`config.mk`:
```
export PLATFORM = asap7
export DESIGN_NAME = decode_execute_register
export DESIGN_NICKNAME = d
export VERILOG_FILES = /design/src/rtl/decode_execute_register.sv
export SDC_FILE = /design/constraint.sdc
export NUM_CORES = 1
export LEC_CHECK = 0
export BUFFER_PORTS_ARGS = -buffer_cell BUFx2_ASAP7_75t_R
export CAP_MARGIN = 15
export CORE_ASPECT_RATIO = 0.7
export CORE_MARGIN = 1.2
export CORE_UTILIZATION = 53
export CORNER = BC
export CTS_BUF_LIST = BUFx8_ASAP7_75t_R
export CTS_CLUSTER_DIAMETER = 50
export DETAILED_ROUTE_END_ITERATION = 6
export PLACE_DENSITY = 0.84
export SYNTH_ARGS = -nofsm -noshare
export SYNTH_HDL_FRONTEND = slang
export SYNTH_SLANG_ARGS = --single-unit
export TNS_END_PERCENT = 20
```
`constraint.sdc`:
```
# times in ps, capacitances in fF
create_clock -name clock -period 580 [get_ports clock]
set_clock_uncertainty 5 [all_clocks]
set_input_delay 29 -clock clock [delete_from_list [all_inputs] [get_ports clock]]
set_output_delay 29 -clock clock [all_outputs]
set_load 5 [all_outputs]
```
`src/rtl/decode_execute_register.sv`:
```
// Decode/execute pipeline register with load-use bubble insertion,
// branch squash of decode, memory-stall freeze and saturating event counters.
module decode_execute_register #(
  parameter int unsigned CONTROL_WIDTH = 16,
  parameter int unsigned COUNTER_WIDTH = 16
) (
  input  logic                     clock,
  input  logic                     reset,
  input  logic                     idValid,
  input  logic [CONTROL_WIDTH-1:0] idControl,
  input  logic [4:0]               idRs,
  input  logic [4:0]               idRt,
  input  logic                     idUsesRs,
  input  logic                     idUsesRt,
  input  logic [4:0]               idWriteAddr,
  input  logic                     idIsLoad,
  input  logic                     exTaken,
  input  logic                     memStall,
  output logic                     exValid,
  output logic [CONTROL_WIDTH-1:0] exControl,
  output logic [4:0]               exRs,
  output logic [4:0]               exRt,
  output logic [4:0]               exWriteAddr,
  output logic                     exIsLoad,
  output logic                     stallFetch,
  output logic                     flushDecode,
  output logic [COUNTER_WIDTH-1:0] loadUseCount,
  output logic [COUNTER_WIDTH-1:0] flushCount
);

  localparam int unsigned REG_W = 5;
  localparam logic [COUNTER_WIDTH-1:0] CNT_MAX = {COUNTER_WIDTH{1'b1}};

  logic                     valid_q,   valid_d;
  logic [CONTROL_WIDTH-1:0] control_q, control_d;
  logic [REG_W-1:0]         rs_q,      rs_d;
  logic [REG_W-1:0]         rt_q,      rt_d;
  logic [REG_W-1:0]         waddr_q,   waddr_d;
  logic                     is_load_q, is_load_d;
  logic [COUNTER_WIDTH-1:0] lu_cnt_q,  lu_cnt_d;
  logic [COUNTER_WIDTH-1:0] fl_cnt_q,  fl_cnt_d;
  logic                     hazard;
  logic                     rs_match;
  logic                     rt_match;

  // Load-use hazard: decode reads the (non-zero) register a load in execute is producing
  always_comb begin
    rs_match = idUsesRs && (idRs == waddr_q);
    rt_match = idUsesRt && (idRt == waddr_q);
    hazard   = valid_q && is_load_q && (waddr_q != REG_W'(0)) && idValid
               && (rs_match || rt_match);
  end

  // Priority action select: stall > taken-branch flush > load-use bubble > capture
  always_comb begin
    valid_d     = valid_q;
    control_d   = control_q;
    rs_d        = rs_q;
    rt_d        = rt_q;
    waddr_d     = waddr_q;
    is_load_d   = is_load_q;
    lu_cnt_d    = lu_cnt_q;
    fl_cnt_d    = fl_cnt_q;
    stallFetch  = 1'b0;
    flushDecode = 1'b0;

    if (memStall) begin
      stallFetch = 1'b1;
    end else if (exTaken || hazard) begin
      valid_d   = 1'b0;
      control_d = '0;
      rs_d      = '0;
      rt_d      = '0;
      waddr_d   = '0;
      is_load_d = 1'b0;
      if (exTaken) begin
        flushDecode = 1'b1;
        fl_cnt_d    = (fl_cnt_q == CNT_MAX) ? fl_cnt_q : fl_cnt_q + COUNTER_WIDTH'(1);
      end else begin
        stallFetch  = 1'b1;
        lu_cnt_d    = (lu_cnt_q == CNT_MAX) ? lu_cnt_q : lu_cnt_q + COUNTER_WIDTH'(1);
      end
    end else begin
      // An invalid slot keeps its fields but carries no control, so it never acts
      valid_d   = idValid;
      control_d = idValid ? idControl : '0;
      rs_d      = idRs;
      rt_d      = idRt;
      waddr_d   = idWriteAddr;
      is_load_d = idIsLoad;
    end
  end

  // Execute-stage state register with synchronous reset to an empty bubble
  always_ff @(posedge clock) begin
    if (reset) begin
      valid_q   <= 1'b0;
      control_q <= '0;
      rs_q      <= '0;
      rt_q      <= '0;
      waddr_q   <= '0;
      is_load_q <= 1'b0;
      lu_cnt_q  <= '0;
      fl_cnt_q  <= '0;
    end else begin
      valid_q   <= valid_d;
      control_q <= control_d;
      rs_q      <= rs_d;
      rt_q      <= rt_d;
      waddr_q   <= waddr_d;
      is_load_q <= is_load_d;
      lu_cnt_q  <= lu_cnt_d;
      fl_cnt_q  <= fl_cnt_d;
    end
  end

  assign exValid      = valid_q;
  assign exControl    = control_q;
  assign exRs         = rs_q;
  assign exRt         = rt_q;
  assign exWriteAddr  = waddr_q;
  assign exIsLoad     = is_load_q;
  assign loadUseCount = lu_cnt_q;
  assign flushCount   = fl_cnt_q;

endmodule

```
==> results of run 1 <==
power by group through the flow:
stage               sequential [mW]  combinational, mW  clock, mW
detailed placement            0.180             0.0359          0
floorplan                     0.180             0.0252          0
CTS                           0.175             0.0409      0.165
global placement              0.180             0.0355          0
finish                        0.175             0.0409      0.163
global route                  0.175             0.0427      0.170
critical path: stages, from the launching register on:
cell	delay, ps
DFFHQNx1	46
XOR2x2	29
AND4x1	26
AO32x1	82
AO32x1	36
OA21x2	16
metal layers:
layer  global-route usage [%]  share of wire (%)  up-vias
M1                          -                  -     1494
M2                       21.0                 36     1932
M3                       17.7                 45      328
M4                       3.95                 12       77
M5                       3.98                6.0        0
M6                          0                  0        0
M7                          0                  0        -
flip-flops by register name, indices dropped and copies added (netlist names):
signal / cells
exControl: 16
flushCount: 16
loadUseCount: 16
exRs: 5
exRt: 5
exWriteAddr: 5
exIsLoad: 1
exValid: 1
cell usage in the layout (no fill, tap or decap), types with 2 or more instances in the layout:
master / netlist / routed
AO21x1: 15 / 15
OAI21x1: 8 / 8
AO32x1: 34 / 34
XNOR2x2: 3 / 3
NOR2x1: 8 / 8
XOR2x2: 10 / 10
NOR3x1: 4 / 4
INVx3: 0 / 2
AOI21x1: 4 / 4
AND5x1: 3 / 3
BUFx2: 18 / 138
INVx1: 73 / 73
NAND3x1: 2 / 2
OR2x2: 7 / 7
OR4x1: 11 / 11
AND3x1: 17 / 17
AND4x1: 3 / 3
AO31x2: 3 / 3
NAND2x1: 13 / 13
AND2x2: 10 / 10
DFFHQNx1: 65 / 65
OR5x1: 7 / 7
BUFx8: 0 / 12
OR3x1: 11 / 11
OA211x2: 13 / 13
OA21x2: 5 / 5
synthesized netlist by cell type (4+ instances only):
master / instances
INVx1: 73
DFFHQNx1: 65
AO32x1: 34
BUFx2: 18
AND3x1: 17
AO21x1: 15
NAND2x1: 13
OA211x2: 13
OR3x1: 11
OR4x1: 11
AND2x2: 10
XOR2x2: 10
NOR2x1: 8
OAI21x1: 8
OR2x2: 7
OR5x1: 7
OA21x2: 5
AOI21x1: 4
NOR3x1: 4
cells by family (layout without fill, tap and decap cells):
kind of cell | count (synthesis) | count (layout) | synth area share [%]
compound gates | 85 | 85 | 21.7
xor+xnor | 14 | 14 | 4.99
buf+inv | 94 | 228 | 10.6
flops | 65 | 65 | 41.8
simple gates | 97 | 97 | 20.9
area by class of cell:
type                    instances  area, um2  share of cell area (%)
flip-flops and latches         65       19.0                    32.7
multi-input cells             196       21.5                    37.2
inverters                      73       3.19                    5.52
clock buffers                  12       2.10                    3.63
well taps                      56       1.63                    2.82
clock inverters                 4      0.306                   0.529
repair buffers                139       10.1                    17.5
how the worst min path moves through the flow:
stage	from	to	slack (ps)	cells past startpoint
after floorplan	reset	loadUseCount[15]	19	1
after global placement	loadUseCount[8]	loadUseCount[8]	38	1
after detailed placement	idControl[0]	exControl[0]	39	2
after CTS	reset	loadUseCount[15]	7	3
after global routing	idControl[3]	exControl[3]	7	3
final	reset	loadUseCount[15]	7	3
stage by stage:
| stage | total power [mW] | worst slack (ps) | area, um2 | cells | utilization (%) |
|---|---|---|---|---|---|
| 5_1_grt | 0.388 | 319 | 57.9 | 545 | 69.8 |
| 6_report | 0.380 | 324 | 57.9 | 545 | 69.8 |
| 3_3_place_gp | 0.216 | 328 | 53.1 | 496 | 64.0 |
| 3_5_place_dp | 0.216 | 324 | 53.1 | 496 | 64.0 |
| 4_1_cts | 0.381 | 326 | 57.9 | 545 | 69.8 |
| 2_1_floorplan | 0.205 | 362 | 45.3 | 355 | - |
==> results.sh, run 1 <==
export IMPL_area_growth_pct=27.7
export IMPL_gr_total_overflow=0
export IMPL_worst_hold_slack_ps=6.82
export IMPL_placement_io_buffers=105
export IMPL_fillers=392
export IMPL_setup_viol=0
export IMPL_wl_m4_um=128
export IMPL_wl_per_cell_um=1.90
export IMPL_cts_buffer_depth=2
export IMPL_worst_setup_path_end_kind="flop"
export IMPL_drive_above_1_share_pct=42.5
export IMPL_hp_class="input pin to flop"
export IMPL_clk_pin_slew_ps=12
export IMPL_fmax_mhz=3900
export IMPL_wl_m3_um=472
export IMPL_totalWireLength_um=1040
export IMPL_r2r_setup_slack_ps=324
export IMPL_fp_dieW_um=13.5
export IMPL_final_nets=523
export IMPL_cap_viol_max_count=0
export IMPL_p_sw_mw=0.0902
export IMPL_fin_crit_ps=256
export IMPL_ant_nets=0
export IMPL_dieArea_um2=136
export IMPL_grt_pass1_wl_um=1660
export IMPL_cts_tree="built"
export IMPL_drt_iter0_drc=132
export IMPL_p_comb_share_pct=10.8
export IMPL_syn_area_per_cell_um2=0.128
export IMPL_slew_headroom_pct=49.4
export IMPL_pwr_share_clk_pct=43.0
export IMPL_antenna_diode_count=0
export IMPL_syn_nets=394
export IMPL_insertion_delay_ps=40
export IMPL_critPathArrivalTime_ps=284
export IMPL_worstMarginPinSlew_ps=162
export IMPL_synth_cells=355
export IMPL_cts_max_level=3
export IMPL_ys_seq_area_share_pct=41.8
export IMPL_row_count=28
export IMPL_synthArstFlopShare_pct=0
export IMPL_intPower_mw=0.289
export IMPL_grt_usage_pct=9.52
export IMPL_criticalPathCategory="flop to flop"
export IMPL_critPathLaunchType="flop"
export IMPL_post_dp_hpwl_um=746
export IMPL_p_seq_share_pct=46.2
export IMPL_postCtsSetupBuffers=0
export IMPL_hold_buffers=33
export IMPL_p_leak_nw=36.0
export IMPL_cts_root_buf="BUFx8"
export IMPL_first_pass_iters=4
export IMPL_drt_m2_wl_um=374
export IMPL_finalHoldViolCount=0
export IMPL_vias=3831
export IMPL_initial_core_util_pct=54.7
export IMPL_crit_required_ps=608
export IMPL_grt_max_degree=64
export IMPL_netSwitchingFraction_pct=23.8
export IMPL_numCtsBuffers=9
export IMPL_ios=106
export IMPL_synth_top_area_share_pct=41.8
export IMPL_critPathCapture="loadUseCount[14]"
export IMPL_fin_crit_sh_pct=44.2
export IMPL_yosysTopAreaCell="DFFHQNx1"
export IMPL_gp_congestion=0.526
export IMPL_crit_fanout=24
export IMPL_synth_area_top_cells="DFFHQNx1 42%, AO32x1 8.7%, INVx1 7.0%"
export IMPL_rsz0062_at_grt="no"
export IMPL_cts_sinks=65
export IMPL_drv_slew=0
export IMPL_r2r_end="loadUseCount[14]"
export IMPL_outcome="complete, no violations"
export IMPL_cts_resized=0
export IMPL_synth_area_um2=45.3
export IMPL_r2r_cells=5
export IMPL_yosysWarnings=1
export IMPL_die_h_um=10.1
export IMPL_synth_seq_cells=65
export IMPL_drc=0
export IMPL_synth_distinct_cells=31
export IMPL_crit_path_start="exWriteAddr[3]"
export IMPL_fp_coreArea_um2=82.9
export IMPL_fin_tns_setup_ps=0
export IMPL_synth_ff_type="DFFHQNx1"
export IMPL_ir_drop_v=0.00405
export IMPL_grt_pass1_vias=3519
export IMPL_power_density_nw_per_um2=6560
export IMPL_avgViaCountPerCell=7.03
export IMPL_timing_rr_start="exWriteAddr[3]"
(Power assumes the default switching activity.)
==> run 2, diff against run 1 <==
- ABC_AREA: default -> 1
- CORE_UTILIZATION: 53 -> 51
- PLACE_DENSITY: 0.84 -> 0.82
- clock period: 580 -> 230 ps (I/O delays scaled with it)
==> run 2 against run 1 <==
  * Worst setup slack worse by 310 ps
  * Sequential cell count did not move
  * Clock power is 140% higher
  * Clock-buffer cell count unchanged
  * First-iteration DRC count decreased by 58%
  * Critical path depth is 3 higher
  * Final area rose by 29%
  * Synthesized cell count is 34% higher
  * Synthesized area increased by 31%
  * Global-route usage fell by 0.78 points
==> results.sh, run 2 <==
export IMPL_outcome="complete, no violations"
export IMPL_fin_crit_sh_pct=95.9
export IMPL_ys_seq_area_share_pct=32.0
export IMPL_worstMarginPinSlew_ps=122
export IMPL_final_cell_mix="139 x BUFx2, 77 x INVx1, 64 x DFFHQNx1, 49 x NOR2x1, 45 x AOI21x1"
export IMPL_p_comb_share_pct=16.2
export IMPL_yosysTopAreaCell="DFFHQNx1"
export IMPL_first_pass_iters=4
export IMPL_synth_area_top_cells="DFFHQNx1 32%, AOI21x1 8.9%, NAND3x1 8.4%"
export IMPL_p_leak_nw=48.6
export IMPL_ios=106
export IMPL_power_density_nw_per_um2=13500
export IMPL_synth_ff_type="DFFHQNx1"
export IMPL_critPathArrivalTime_ps=204
export IMPL_cts_sinks=65
export IMPL_drt_m2_wl_um=485
export IMPL_fin_crit_ps=220
export IMPL_synth_area_um2=59.3
export IMPL_crit_top_cell="NAND2x1"
export IMPL_r2r_setup_slack_ps=13
export IMPL_drc=0
export IMPL_fin_tns_setup_ps=0
export IMPL_finalHoldViolCount=0
export IMPL_cp_num_buf_inv=1
export IMPL_hp_start="idIsLoad"
export IMPL_r2r_cells=10
export IMPL_crit_family="simple AND/OR/NAND/NOR gates"
export IMPL_r2r_end="exControl[14]"
export IMPL_grt_usage_pct=8.74
export IMPL_fmax_mhz=4540
export IMPL_numCtsBuffers=9
export IMPL_setup_viol=0
export IMPL_slowest_stage="DFFHQNx2"
export IMPL_synth_distinct_cells=29
export IMPL_placed_cells=648
export IMPL_crit_required_ps=214
export IMPL_worst_setup_path_end_kind="primary output"
export IMPL_drive_above_1_share_pct=42.0
export IMPL_pwr_share_clk_pct=39.7
export IMPL_insertion_delay_ps=40
export IMPL_intPower_mw=0.748
export IMPL_cts_tree="built"
export IMPL_timing_rr_start="exWriteAddr[3]"
export IMPL_gp_congestion=0.531
export IMPL_final_nets=676
export IMPL_yosysWarnings=1
export IMPL_row_count=32
export IMPL_gr_total_overflow=0
export IMPL_synth_top_area_share_pct=32.0
export IMPL_area_growth_pct=25.8
export IMPL_antenna_diode_count=0
export IMPL_yosysMostFrequentCell="INVx1"
export IMPL_yosys_top_cells_count="76 x INVx1, 65 x DFFHQNx1, 49 x NOR2x1"
export IMPL_cts_root_buf="BUFx8"
export IMPL_clk_pin_slew_ps=11
export IMPL_final_common_cell="BUFx2"
export IMPL_wl_m4_um=139
export IMPL_stdcell_count=705
export IMPL_crit_chain="XOR2x2 > NAND2x1 > NOR2x1 > NAND2x1 > AOI21x1 > NAND2x2 > NAND2x1 > BUFx3"
export IMPL_ant_nets=0
export IMPL_placement_io_buffers=105
export IMPL_initial_core_util_pct=53.6
export IMPL_p_sw_mw=0.256
export IMPL_fp_dieW_um=15.3
export IMPL_cts_max_level=3
export IMPL_die_h_um=11.4
export IMPL_wl_per_cell_um=1.74
export IMPL_synth_cells=476
export IMPL_slew_headroom_pct=61.8
export IMPL_drv_slew=0
export IMPL_vias=4484
export IMPL_critPathLaunchType="flop"
export IMPL_post_dp_hpwl_um=899
export IMPL_rsz0062_at_grt="no"
export IMPL_p_seq_share_pct=44.1
export IMPL_hold_path_depth=4
export IMPL_hold_path_end="exIsLoad"
export IMPL_synthArstFlopShare_pct=0
export IMPL_criticalPathCategory="flop to primary output"
export IMPL_totalWireLength_um=1230
export IMPL_syn_area_per_cell_um2=0.124
export IMPL_avgViaCountPerCell=6.36
export IMPL_cts_buffer_depth=2
export IMPL_syn_nets=515
export IMPL_synth_seq_cells=65
export IMPL_fp_coreArea_um2=111
export IMPL_cp_slowest_stage_delay_ps=49
export IMPL_drt_iter0_drc=56
export IMPL_cp_depth=8
export IMPL_grt_max_degree=35
export IMPL_ir_drop_v=0.00468
export IMPL_wl_m3_um=556
export IMPL_cap_viol_max_count=0
export IMPL_grt_pass1_vias=4334
export IMPL_grt_pass1_wl_um=2020
export IMPL_crit_fanout=4
export IMPL_dieArea_um2=175
export IMPL_hp_class="input pin to flop"
export IMPL_netSwitchingFraction_pct=25.5
-- run 2: layout make-up --
class                           count  area, um2
Clock buffer                       12       2.10
Clock inverter                      3      0.190
Fill cell                         570       36.0
Inverter                           81       3.78
Multi-Input combinational cell    308       34.6
Sequential cell                    65       19.0
Tap cell                           64       1.87
Timing Repair Buffer              172       13.1
-- run 2: logic make-up after synthesis --
kind of cell,count (synthesis),synth area share (%)
AOI/OAI and AO/OA,101,19.2
xor gates and xnor gates,21,5.68
buffers and inverters,103,9.74
DFF,65,32.0
and+or+nand+nor,186,33.4
-- run 2: per-layer routing --
layer  GRT usage (%)  part of all wire, %
M4              3.89                   11
M5              2.80                  3.8
M7                 0                    0
M6                 0                    0
M3              16.2                   45
M2              19.9                   39
-- run 2: how the worst max path moves through the flow --
| stage | endpoint | start |
|---|---|---|
| after detailed placement | flushCount[12] | flushCount[3] |
| after global placement | flushCount[12] | flushCount[3] |
| after global routing | stallFetch | exWriteAddr[2] |
| after CTS | stallFetch | exWriteAddr[1] |
| final | stallFetch | exWriteAddr[3] |
| after floorplan | loadUseCount[3] | loadUseCount[0] |
-- run 2: power by group through the flow --
| stage | logic (mW) | registers, mW | clock network (mW) |
|---|---|---|---|
| after floorplan | 0.112 | 0.457 | 0 |
| after global placement | 0.146 | 0.456 | 0 |
| after detailed placement | 0.147 | 0.456 | 0 |
| after CTS | 0.161 | 0.443 | 0.402 |
| after global routing | 0.169 | 0.444 | 0.417 |
| final | 0.162 | 0.443 | 0.399 |
-- run 2: metrics by stage --
| step | util (%) | worst slack, ps | area (um2) | total power [mW] | hold WS (ps) |
|---|---|---|---|---|---|
| 3_3_place_gp | 62.4 | 20.4 | 69.0 | 0.602 | 29.9 |
| 6_report | 67.4 | 9.53 | 74.6 | 1.00 | 4.19 |
| 3_5_place_dp | 62.4 | 16.5 | 69.0 | 0.603 | 30.6 |
| 4_1_cts | 67.2 | 3.33 | 74.3 | 1.01 | 2.87 |
| 5_1_grt | 67.4 | 0.486 | 74.6 | 1.03 | 3.05 |
| 2_1_floorplan | - | 4.94 | 59.3 | 0.568 | 21.8 |
-- run 2: worst reg2reg max path, stage by stage (launching register included) --
cell	delay, ps
DFFHQNx2	49
XOR2x2	25
NAND2x1	13
NOR2x1	11
NAND2x1	10
AOI21x1	14
BUFx3	21
NOR2x2	8
BUFx6f	20
NAND3x1	18
AOI21x1	11
-- run 2: timing repair --
| item | CTS | global route |
|---|---|---|
| setup buffers | 5 | 2 |
| endpoints found under the hold margin | 40 | 0 |
| pin swaps | 2 | 4 |
| setup endpoints to repair | 1 | 4 |
| gates resized for setup | 0 | 3 |
| hold buffers | 35 | 0 |
==> run 3, diff against run 2 <==
- REMOVE_ABC_BUFFERS: default -> 1
==> run 3 against run 2 <==
  * Combinational power about the same
  * Power up 1.3%
  * Final area down 1.3%
==> results.sh, run 3 (synthesized netlist as in run 2, its figures left out) <==
export IMPL_fp_coreArea_um2=111
export IMPL_cts_buffer_depth=2
export IMPL_grt_pass1_vias=4184
export IMPL_insertion_delay_ps=40
export IMPL_cts_root_buf="BUFx8"
export IMPL_fin_ws_ps=8.57
export IMPL_crit_required_ps=214
export IMPL_ir_drop_v=0.00541
export IMPL_post_dp_hpwl_um=856
export IMPL_grt_max_degree=38
export IMPL_critPathLaunchType="flop"
export IMPL_final_cell_mix="136 x BUFx2, 76 x INVx1, 62 x DFFHQNx1, 49 x NOR2x1"
export IMPL_clk_pin_slew_ps=12
export IMPL_placedInstanceArea_um2=68.3
export IMPL_place_ws_ps=15.4
export IMPL_gp_congestion=0.525
export IMPL_cts_max_level=3
export IMPL_ios=106
export IMPL_finalHoldViolCount=0
export IMPL_intPower_mw=0.750
export IMPL_slowest_stage="DFFHQNx2"
export IMPL_crit_fanout=5
export IMPL_antenna_diode_count=0
export IMPL_area_growth_pct=24.1
export IMPL_p_seq_share_pct=43.6
export IMPL_slew_headroom_pct=52.7
export IMPL_fmax_mhz=4520
export IMPL_vias=4299
export IMPL_totalWireLength_um=1180
export IMPL_die_h_um=11.4
export IMPL_criticalPathCategory="flop to primary output"
export IMPL_worst_setup_path_end_kind="primary output"
export IMPL_netSwitchingFraction_pct=26.3
export IMPL_crit_family="simple AND/OR/NAND/NOR gates"
export IMPL_fp_dieW_um=15.3
export IMPL_crit_chain="XOR2x2 > NAND2x1 > NOR2x1 > NAND2x1 > AOI21x1 > NAND2x2 > NAND2x1 > BUFx3"
export IMPL_row_count=32
export IMPL_r2r_setup_slack_ps=10
export IMPL_grt_pass1_wl_um=1950
export IMPL_first_pass_iters=3
export IMPL_cp_slowest_stage_delay_ps=50
export IMPL_p_comb_share_pct=15.6
export IMPL_placement_io_buffers=105
export IMPL_avgViaCountPerCell=6.22
export IMPL_numCtsBuffers=9
export IMPL_dieArea_um2=175
export IMPL_drv_slew=0
export IMPL_design_area_um2=73.6
export IMPL_initial_core_util_pct=53.6
export IMPL_drt_iter0_drc=103
export IMPL_placed_cells=638
export IMPL_p_leak_nw=47.5
export IMPL_cts_tree="built"
export IMPL_fin_crit_sh_pct=96.3
export IMPL_drc=0
export IMPL_gr_total_overflow=0
export IMPL_cts_sinks=65
export IMPL_pwr_share_clk_pct=40.8
export IMPL_fin_crit_ps=221
export IMPL_cp_num_buf_inv=1
export IMPL_cap_viol_max_count=0
export IMPL_fillers=567
export IMPL_drive_above_1_share_pct=41.0
export IMPL_rsz0062_at_grt="yes"
export IMPL_final_common_cell="BUFx2"
export IMPL_power_density_nw_per_um2=13800
export IMPL_stdcell_count=691
export IMPL_final_nets=661
export IMPL_worstMarginPinSlew_ps=151
export IMPL_grt_usage_pct=8.53
export IMPL_crit_top_cell="NAND2x1"
export IMPL_p_sw_mw=0.268
export IMPL_wl_per_cell_um=1.70
export IMPL_outcome="complete, no violations"
export IMPL_critPathArrivalTime_ps=205
export IMPL_hp_class="input pin to flop"
export IMPL_setup_viol=0
export IMPL_ant_nets=0
run 3: path summary, 6_finish.rpt:
check | start | endpoint | depth (start not counted)
max | exWriteAddr[4] | stallFetch | 8
min | idWriteAddr[3] | exWriteAddr[3] | 4
max reg2reg | loadUseCount[3] | loadUseCount[8] | 9
min reg2reg | flushCount[10] | flushCount[10] | 1
run 3: cell type report:
class / instances / area, um2 / share of cell area (%)
multi-input combinational: 308 / 34.5 / 46.9
sequential: 65 / 19.0 / 25.8
timing repair buffer: 157 / 12.0 / 16.3
inverter: 81 / 3.78 / 5.13
clock buffer: 12 / 2.10 / 2.85
tap: 64 / 1.87 / 2.54
clock inverter: 4 / 0.306 / 0.416
run 3: worst reg2reg max path: stages, from the launching register on:
cell	delay (ps)
DFFHQNx1	45
NOR2x1	17
NAND2x1	17
NOR2x2	16
NAND2x2	20
NOR3x2	15
AOI21x1	20
BUFx6f	26
NAND3x1	15
AOI21x1	11
run 3: per-stage QoR:
stage                     utilization (%)  hold WS, ps  power [mW]  TNS [ps]
after floorplan                         -         1.23       0.550      -516
after global placement               61.8         34.0       0.601         0
after detailed placement             61.8         34.4       0.602         0
after CTS                            66.4         2.95        1.02         0
after global routing                 66.5         2.34        1.04    -0.277
final                                66.5         4.02        1.02         0
run 3: power by group through the flow:
stage	logic (mW)	registers, mW	clock network [mW]
floorplan	0.0932	0.457	0
global placement	0.144	0.456	0
detailed placement	0.145	0.456	0
CTS	0.159	0.444	0.418
global route	0.165	0.444	0.431
finish	0.159	0.443	0.416
run 3: what timing repair did:
action                                  in CTS  in global routing
endpoints found under the hold margin       32                  0
setup buffers                                4                  1
gates resized for setup                      2                  2
endpoints found under the setup margin       1                  3
hold buffers                                32                  0
pin swaps                                    1                  2
run 3: routing by layer:
| metal | global-route usage, % | vias to the layer above | routed length, um |
|---|---|---|---|
| M4 | 4.82 | 53 | 157 |
| M7 | 0 | - | 0 |
| M5 | 2.38 | 0 | 44 |
| M2 | 19.2 | 2211 | 451 |
| M1 | - | 1781 | - |
| M6 | 0 | 0 | 0 |
| M3 | 15.5 | 254 | 521 |
